### src/rtl/axi_r_pkg.sv
// Shared types for the AXI R-channel beat generator: R word layout, response codes,
// burst and FSM encodings.
package axi_r_pkg;
   localparam int R_W      = 43;
   localparam int ID_MSB   = 42;
   localparam int DATA_MSB = 34;
   localparam int RESP_MSB = 2;
   localparam int LAST_BIT = 0;

   localparam logic [1:0] OKAY   = 2'b00;
   localparam logic [1:0] DECERR = 2'b11;

   typedef enum logic [1:0] {FIXED = 2'b00, INCR = 2'b01, WRAP = 2'b10} burst_e;
   typedef enum logic [1:0] {IDLE, BURST, DRAIN} state_e;
   typedef logic [R_W-1:0] r_word_t;

   // Only power-of-two burst lengths can wrap; anything else degrades to INCR.
   function automatic logic wrap_len_ok(input logic [3:0] len);
      return (len == 4'd1) || (len == 4'd3) || (len == 4'd7) || (len == 4'd15);
   endfunction
endpackage

### src/rtl/r_out_buf.sv
// Two-entry synchronous FIFO of R words sitting between SRAM capture and the async FIFO push.
module r_out_buf
   import axi_r_pkg::*;
(
   input  logic       clk,
   input  logic       rst,
   input  logic       push_i,
   input  logic       pop_i,
   input  r_word_t    din_i,
   output r_word_t    head_o,
   output logic [1:0] count_o
);
   r_word_t    mem_q [2];
   logic       wr_q, rd_q;
   logic [1:0] cnt_q;

   always_ff @(posedge clk or posedge rst) begin
      if (rst) begin
         mem_q[0] <= '0;
         mem_q[1] <= '0;
         wr_q     <= 1'b0;
         rd_q     <= 1'b0;
         cnt_q    <= 2'd0;
      end else begin
         if (push_i) begin
            mem_q[wr_q] <= din_i;
            wr_q        <= ~wr_q;
         end
         if (pop_i) rd_q <= ~rd_q;
         cnt_q <= cnt_q + {1'b0, push_i} - {1'b0, pop_i};
      end
   end

   // The issuer never lets push overflow, and pop is only raised when non-empty.
   assign head_o  = (cnt_q != 2'd0) ? mem_q[rd_q] : '0;
   assign count_o = cnt_q;
endmodule

### src/rtl/axi_r_beat_gen.sv
// AXI read-data beat producer: walks one AR burst over a word SRAM and pushes packed
// R words into the R-channel async FIFO, at one beat per cycle when unthrottled.
module axi_r_beat_gen
   import axi_r_pkg::*;
#(
   parameter int ADDR_W = 14,
   parameter int ID_W   = 8
) (
   input  logic              clk,
   input  logic              rst,
   input  logic              arvalid,
   output logic              arready,
   input  logic [ID_W-1:0]   arid,
   input  logic [31:0]       araddr,
   input  logic [3:0]        arlen,
   input  logic [1:0]        arburst,
   output logic              mem_cs,
   output logic [ADDR_W-1:0] mem_addr,
   input  logic [31:0]       mem_rdata,
   input  logic              fifo_not_full,
   output logic              fifo_wr_en,
   output logic [R_W-1:0]    fifo_w_data
);
   state_e              state_q, state_d;
   logic [ID_W-1:0]     id_q, id_d;
   logic [ADDR_W-1:0]   addr_q, addr_d, addr_nxt;
   logic [3:0]          len_q, len_d;
   burst_e              mode_q, mode_d;
   logic                err_q, err_d;
   logic [4:0]          issued_q, issued_d;
   logic                infl_q, infl_last_q, infl_last_d;
   logic                issue, push;
   logic [1:0]          buf_cnt;
   logic [2:0]          occ;
   r_word_t             head, cap_word;
   logic [ADDR_W-1:0]   wrap_mask;
   logic                unused_addr_lsb;

   assign unused_addr_lsb = ^araddr[1:0];

   r_out_buf u_buf (
      .clk     (clk),
      .rst     (rst),
      .push_i  (infl_q),
      .pop_i   (push),
      .din_i   (cap_word),
      .head_o  (head),
      .count_o (buf_cnt)
   );

   assign push        = (buf_cnt != 2'd0) && fifo_not_full;
   assign fifo_wr_en  = push;
   assign fifo_w_data = head;
   assign mem_addr    = addr_q;
   assign cap_word    = {id_q, (err_q ? 32'h0 : mem_rdata), (err_q ? DECERR : OKAY), infl_last_q};

   // Slots that will be occupied next cycle; a new issue needs one of them free.
   assign occ = {1'b0, buf_cnt} + {2'b00, infl_q} - {2'b00, push};

   assign wrap_mask = {{(ADDR_W-4){1'b0}}, len_q};
   always_comb begin
      addr_nxt = addr_q;
      case (mode_q)
         FIXED:   addr_nxt = addr_q;
         WRAP:    addr_nxt = (addr_q & ~wrap_mask) | ((addr_q + 1'b1) & wrap_mask);
         default: addr_nxt = addr_q + 1'b1;
      endcase
   end

   always_comb begin
      state_d     = state_q;
      id_d        = id_q;
      addr_d      = addr_q;
      len_d       = len_q;
      mode_d      = mode_q;
      err_d       = err_q;
      issued_d    = issued_q;
      infl_last_d = infl_last_q;
      arready     = (state_q == IDLE);
      issue       = (state_q == BURST) && (issued_q <= {1'b0, len_q}) && (occ < 3'd2);
      mem_cs      = issue && !err_q;
      case (state_q)
         IDLE: if (arvalid) begin
            id_d     = arid;
            addr_d   = araddr[ADDR_W+1:2];
            len_d    = arlen;
            err_d    = |araddr[31:ADDR_W+2];
            issued_d = 5'd0;
            case (arburst)
               2'b00:   mode_d = FIXED;
               2'b10:   mode_d = wrap_len_ok(arlen) ? WRAP : INCR;
               default: mode_d = INCR;
            endcase
            state_d = BURST;
         end
         BURST: if (issue) begin
            addr_d      = addr_nxt;
            issued_d    = issued_q + 5'd1;
            infl_last_d = (issued_q == {1'b0, len_q});
            if (issued_q == {1'b0, len_q}) state_d = DRAIN;
         end
         DRAIN: if (push && head[LAST_BIT]) state_d = IDLE;
         default: state_d = IDLE;
      endcase
   end

   always_ff @(posedge clk or posedge rst) begin
      if (rst) begin
         state_q     <= IDLE;
         id_q        <= '0;
         addr_q      <= '0;
         len_q       <= '0;
         mode_q      <= INCR;
         err_q       <= 1'b0;
         issued_q    <= '0;
         infl_q      <= 1'b0;
         infl_last_q <= 1'b0;
      end else begin
         state_q     <= state_d;
         id_q        <= id_d;
         addr_q      <= addr_d;
         len_q       <= len_d;
         mode_q      <= mode_d;
         err_q       <= err_d;
         issued_q    <= issued_d;
         infl_q      <= issue;
         infl_last_q <= infl_last_d;
      end
   end
endmodule

### config.mk
export PLATFORM = asap7
export DESIGN_NAME = axi_r_beat_gen
export DESIGN_NICKNAME = d
export VERILOG_FILES = /design/src/rtl/axi_r_pkg.sv /design/src/rtl/r_out_buf.sv /design/src/rtl/axi_r_beat_gen.sv
export SDC_FILE = /design/constraint.sdc
export NUM_CORES = 1
export LEC_CHECK = 0
export BUFFER_PORTS_ARGS = -buffer_cell BUFx4_ASAP7_75t_R
export CORE_UTILIZATION = 55
export CORNER = BC
export DETAILED_ROUTE_END_ITERATION = 10
export GPL_ROUTABILITY_DRIVEN = 1
export GPL_TIMING_DRIVEN = 0
export HOLD_SLACK_MARGIN = 8.0
export PLACE_DENSITY = 0.8
export SETUP_SLACK_MARGIN = 30.0
export SYNTH_ARGS = -nofsm -noshare
export SYNTH_HDL_FRONTEND = slang
export SYNTH_SLANG_ARGS = --single-unit
### constraint.sdc
# times in ps, capacitances in fF
create_clock -name clk -period 500 [get_ports clk]
set_clock_uncertainty 15 [all_clocks]
set_input_delay 75 -clock clk [delete_from_list [all_inputs] [get_ports clk]]
set_output_delay 75 -clock clk [all_outputs]
set_load 1 [all_outputs]
Word-level counts from Yosys, hierarchy flattened
Index checks and enable logic that the tools add are counted.
{ "classes": {"add_sub_neg": 6, "order_cmp": 5, "n_eq_ne": 14, "mux": 23, "n_bitwise": 8, "n_reduce_logical": 21} }
{ "ops": {"columns": ["cell", "n"], "rows": [
  ["43-bit 2-to-1 mux", 5],
  ["86-bit bitwise mux", 1],
  ["14-bit case mux with 2 select lines", 2],
  ["43-bit demux with 1-bit select", 1],
  ["32-bit 2-to-1 mux", 1],
  ["14-bit 2-to-1 mux", 2],
  ["16-bit OR reduction", 1],
  ["14-bit by 1-bit adder with 14-bit output (second input constant)", 1],
  ["14-bit AND", 1],
  ["14-bit by 4-bit AND with 14-bit output", 1],
  ["4-bit inverter with 14-bit output", 1],
  ["14-bit OR", 1],
  ["2-bit 2-to-1 mux", 6],
  ["5-bit 2-to-1 mux", 2],
  ["5-bit case mux with 2 select lines", 1],
  ["2-bit inequality test (second input constant)", 4],
  ["4-bit AND reduction", 2],
  ["2-bit == test (second input constant)", 3],
  ["1-bit logical AND", 6],
  ["2-bit logical NOT", 3],
  ["2-bit case mux with 3 select lines", 1],
  ["5-bit by 1-bit adder with 5-bit output (second input constant)", 1],
  ["5-bit by 4-bit == test with 1-bit output", 1],
  ["5-bit by 4-bit <= comparator with 1-bit output", 1],
  ["other kinds (21)", 28]
]} }
{ "word_totals": {"reg_bits": 128, "output_inout_bits": 60, "elab_cells": 91} }

Longest topological paths before layout
{ "logic_depth": {"depth_word": 8, "depth_mapped": 7, "depth_no_buf": 6} }

Hierarchy
Synthesis repeated with hierarchy kept, for this count alone.
{ "hier_totals": {"cells_unflattened": 730, "hier_area_um2": 104.539} }
{ "by_module_without_submodules": {"columns": ["mod", "n_inst", "cells_each", "area_per_inst_um2"], "rows": [
  ["r_out_buf", 1, 446, 67.578],
  ["axi_r_beat_gen", 1, 284, 36.960]
]} }

Worst setup path after synthesis
OpenSTA, ideal clock, no wires.
{ "synth_path": {"kind": "input to output", "from": "input port fifo_not_full", "to": "output port mem_cs", "arrival_time_ps": 190.5, "required_ps": 410.0, "path_slack_ps": 219.5, "path_stages": 6, "n_path_buf": 1, "path_cell_list": "OA21x2 > AO21x1 > AND2x2 > OA31x2 > BUFx3 > AND2x2"} }
{ "synth_between": {"elab_chain_len": 5} }
{ "synth_rtl": {"columns": ["item", "line", "source"], "rows": [
  ["start: declaration", "axi_r_beat_gen.sv:20", "input logic fifo_not_full,"],
  ["1-bit logical AND", "axi_r_beat_gen.sv:51", "assign push = (buf_cnt != 2'd0) && fifo_not_full;"],
  ["3-bit by 1-bit subtractor with 3-bit output", "axi_r_beat_gen.sv:58", "assign occ = {1'b0, buf_cnt} + {2'b00, infl_q} - {2'b00, push};"],
  ["3-bit by 2-bit less-than comparator with 1-bit output", "axi_r_beat_gen.sv:80", "issue = (state_q == BURST) && (issued_q <= {1'b0, len_q}) && (occ < 3'd2);"],
  ["1-bit logical AND", "axi_r_beat_gen.sv:80", null],
  ["net issue", "axi_r_beat_gen.sv:32", "logic issue, push;"],
  ["1-bit logical AND", "axi_r_beat_gen.sv:81", "mem_cs = issue && !err_q;"],
  ["end: declaration", "axi_r_beat_gen.sv:17", "output logic mem_cs,"]
]} }
The timed path passes the listed nets, and every way through them passes these cells.

Worst setup path after layout
{ "layout_path": {"from": "register issued_q[3]", "to": "output port mem_cs"} }
{ "layout_between": {"elab_chain_len": 4} }
{ "layout_rtl": {"columns": ["item", "line", "source"], "rows": [
  ["start: declaration", "axi_r_beat_gen.sv:30", "logic [4:0] issued_q, issued_d;"],
  ["start signal: assignment", "axi_r_beat_gen.sv:125", "issued_q <= issued_d;"],
  ["5-bit by 4-bit <= comparator with 1-bit output", "axi_r_beat_gen.sv:80", null],
  ["1-bit logical AND (2 in a row)", "axi_r_beat_gen.sv:80", null],
  ["net issue", "axi_r_beat_gen.sv:32", null],
  ["1-bit logical AND", "axi_r_beat_gen.sv:81", null]
]} }
The timed path passes the listed nets, and every way through them passes these cells.

==> impl_metrics.py <==
metrics = {
    "critical_path": {
        "start_kind": "flop",
        "timing.rr.start": "mem_addr[0]",
        "setup.worst_path.class": "reg2out",
        "end_kind": "primary output",
        "critPathSlowestCell": "DFFASRHQNx1",
        "reg2reg_slack_ps": 241,
        "r2r.worst_path.cells": 5,
        "r2r-end": "mem_addr[12]",
        "max_stage_delay_ps": 53,
        "path_max_fanout": 10,
        "crit_chain": "XOR2x2 -> AO21x1 -> NOR3x1 -> OA31x2 -> BUFx3 -> AND2x2 -> BUFx4",
        "critical_path_arrival_ps": 280,
        "required_ps": 410,
    },
    "pwr": {
        "pwr-share-comb": 0.544,
        "power_density_nw_per_um2": 19700,
        "p_int_mw": 1.57,
        "max-vdd-ir-drop_mv": 4.83,
        "p_switching_uw": 962,
        "power.leakage_nw": 67.3,
        "switching_share": 0.381,
        "power.share.clock": 0.161,
        "total_power_mw": 2.53,
        "seqPwrFrac": 0.295,
    },
    "timing": {
        "rsz0062_at_grt": "no",
        "slew_viol_final": 0,
        "setup_ws_ps": 130,
        "setup_violations": 0,
        "worstMarginPinSlew_ps": 126,
        "clock.fmax_ghz": 2.70,
        "max_slew_margin": 0.607,
        "fin_crit_sh": 0.739,
        "min_period_ps": 370,
        "setup_tns_ps": 0,
        "final_hold_viol_count": 0,
    },
    "status": {
        "status": "finished clean",
    },
    "clock_network": {
        "numCtsBuffers": 17,
        "cts_hold_buf": 0,
        "post_cts_resized": 0,
        "clock_latency_ps": 62,
        "clock-sinks": 126,
        "cts_tree": "built",
        "root_buffer": "BUFx4",
        "cts.htree.levels": 4,
        "path_clk_slew_ps": 11,
        "cts_setup_buffers": 0,
        "clockBufferDepth": 2,
    },
    "global_routing": {
        "grt_max_degree": 62,
        "grt_remaining_overflow": 0,
        "grt_pass1_wl_um": 3610,
        "first_global_vias": 7397,
        "grt_usage": 0.115,
    },
    "drt": {
        "ant_nets": 0,
        "num_vias": 7873,
        "wire_per_inst_um": 1.99,
        "firstDrtPassIters": 4,
        "via_per_inst": 7.00,
        "drcViolationCount": 0,
        "drtIter0Drc": 219,
        "finalWirelength_um": 2230,
    },
    "layout": {
        "drive_gt1_frac": 0.340,
        "insertedDiodeCount": 0,
        "syn_to_final_growth_pct": 28.1,
        "final_core_util": 0.722,
        "fin_nets": 1096,
    },
    "floorplan": {
        "io_pins": 142,
        "initial_core_util": 0.564,
        "rows": 49,
        "core_area_um2": 178,
        "die_w_um": 15.5,
        "dieArea_um2": 240,
        "fp.dieH_um": 15.5,
    },
    "placement": {
        "dp_hpwl_um": 1650,
        "place.port_buffers": 139,
        "pre_cts_ws_ps": 170,
        "gp_congestion": 0.557,
    },
    "run": {
        "drv_cap": 0,
    },
    "synth": {
        "syn_avg_cell_area_um2": 0.138,
        "netlist_area_um2": 100,
        "netlist_instances": 729,
        "yosysSeqAreaShare": 0.476,
        "async_reset_ff_frac": 1.00,
        "ys_types": 34,
        "yosysWarnings": 1,
        "ys_ff_latch": 126,
        "ys.flop_type": "DFFASRHQNx1",
    },
    "worst_hold_path": {
        "hp-class": "in2async",
    },
}
==> worst max path at each step <==
stage / endpoint / cells after the start / slack, ps / from
floorplan: mode_q[0] / 1 / 82 / rst
detailed placement: mem_cs / 8 / 170 / fifo_not_full
finish: mem_cs / 7 / 130 / issued_q[3]
global placement: mode_q[0] / 2 / -5 / rst
CTS: mem_cs / 7 / 129 / issued_q[3]
global route: mem_cs / 7 / 121 / issued_q[3]
==> Yosys cell counts, types with 2 or more instances <==
master       number  area (µm²)
AND2x2           11       0.962
OR5x1             3       0.350
AO21x1           81        7.09
BUFx2            48        3.50
NAND2x1          79        6.91
OA211x2          46        5.37
OR4x1             8       0.816
AOI21x1          13        1.52
AOI22x1           4       0.583
AND3x1           80        7.00
AO32x1            7       0.816
OAI22x1           2       0.292
INVx1           114        4.99
AO22x1            7       0.919
OA21x2           45        4.59
OR2x2             6       0.525
XNOR2x2           3       0.481
NOR2x1            8       0.700
OR3x1            11       0.962
OAI21x1           4       0.467
OA31x2            4       0.875
OA22x2            6       0.875
DFFASRHQNx1     126        47.8
XOR2x2            3       0.481
==> power groups by stage <==
stage | registers (mW) | clock network, mW | logic (mW)
finish | 0.747 | 0.407 | 1.37
global route | 0.757 | 0.423 | 1.43
CTS | 0.746 | 0.410 | 1.37
detailed placement | 0.753 | 0 | 1.37
global placement | 0.755 | 0 | 1.36
floorplan | 0.738 | 0 | 1.02
==> sequential cells by signal (all words and copies together), names as in the netlist <==
register,flops
u_buf.wr_q,1
u_buf.rd_q,1
mode_q,2
infl_last_q,1
mem_addr,14
id_q,8
err_q,1
u_buf.count_o,2
issued_q,5
state_q,2
len_q,4
u_buf.mem_q,84
infl_q,1
==> worst max-delay path, delay by kind of cell (launching register included) <==
kind,cells,cell delay (ps)
buffers and inverters,2,38
AOI/OAI and AO/OA,2,55
DFF,1,53
xor gates and xnor gates,1,27
and+or+nand+nor,2,45
==> cells by family after synthesis <==
kind of cell | Yosys count | synth area share
simple gates | 210 | 0.187
flops | 126 | 0.476
buf+inv | 163 | 0.0855
compound gates | 223 | 0.241
xor+xnor | 6 | 0.00959
other cells | 1 | 0.000436
==> layer usage <==
| metal | vias up | share of wire | GRT usage | wire length, µm |
|---|---|---|---|---|
| M2 | 4280 | 0.34 | 0.258 | 753 |
| M7 | - | 0 | 0 | 0 |
| M6 | 0 | 0 | 0 | 0 |
| M4 | 86 | 0.12 | 0.0383 | 275 |
| M1 | 2913 | - | - | - |
| M3 | 594 | 0.50 | 0.234 | 1120 |
| M5 | 0 | 0.036 | 0.0346 | 80 |
==> metrics by stage <==
stage	hold slack [ps]	cell area, µm²	instances
4_1_cts	11.2	129	1125
3_5_place_dp	23.9	123	1093
3_3_place_gp	23.6	123	1091
2_1_floorplan	22.3	106	854
6_report	11.5	129	1125
5_1_grt	8.82	129	1125
==> cell usage in the layout (no fill, tap or decap), types with 5 or more instances in the layout <==
master,synthesis,final
BUFx4,0,140
DFFASRHQNx1,126,126
TIEHIx1,1,126
INVx1,114,113
AO21x1,81,81
AND3x1,80,80
NAND2x1,79,79
BUFx2,48,48
OA211x2,46,46
OA21x2,45,45
BUFx10,0,16
AOI21x1,13,13
AND2x2,11,11
OR3x1,11,11
OR4x1,8,8
NOR2x1,8,8
AO32x1,7,7
AO22x1,7,7
OR2x2,6,6
OA22x2,6,6
INVx4,0,6
INVx3,0,5
==> final cells by class <==
cell class	instances	area [µm²]
Timing Repair Buffer	141	14.8
Tie cell	126	5.51
Clock inverter	12	1.02
Clock buffer	20	4.01
Fill cell	928	49.4
Buffer	49	3.59
Sequential cell	126	47.8
Tap cell	98	2.86
Inverter	114	5.02
Multi-Input combinational cell	439	43.9
No activity file was read; power rests on OpenSTA's default activity.
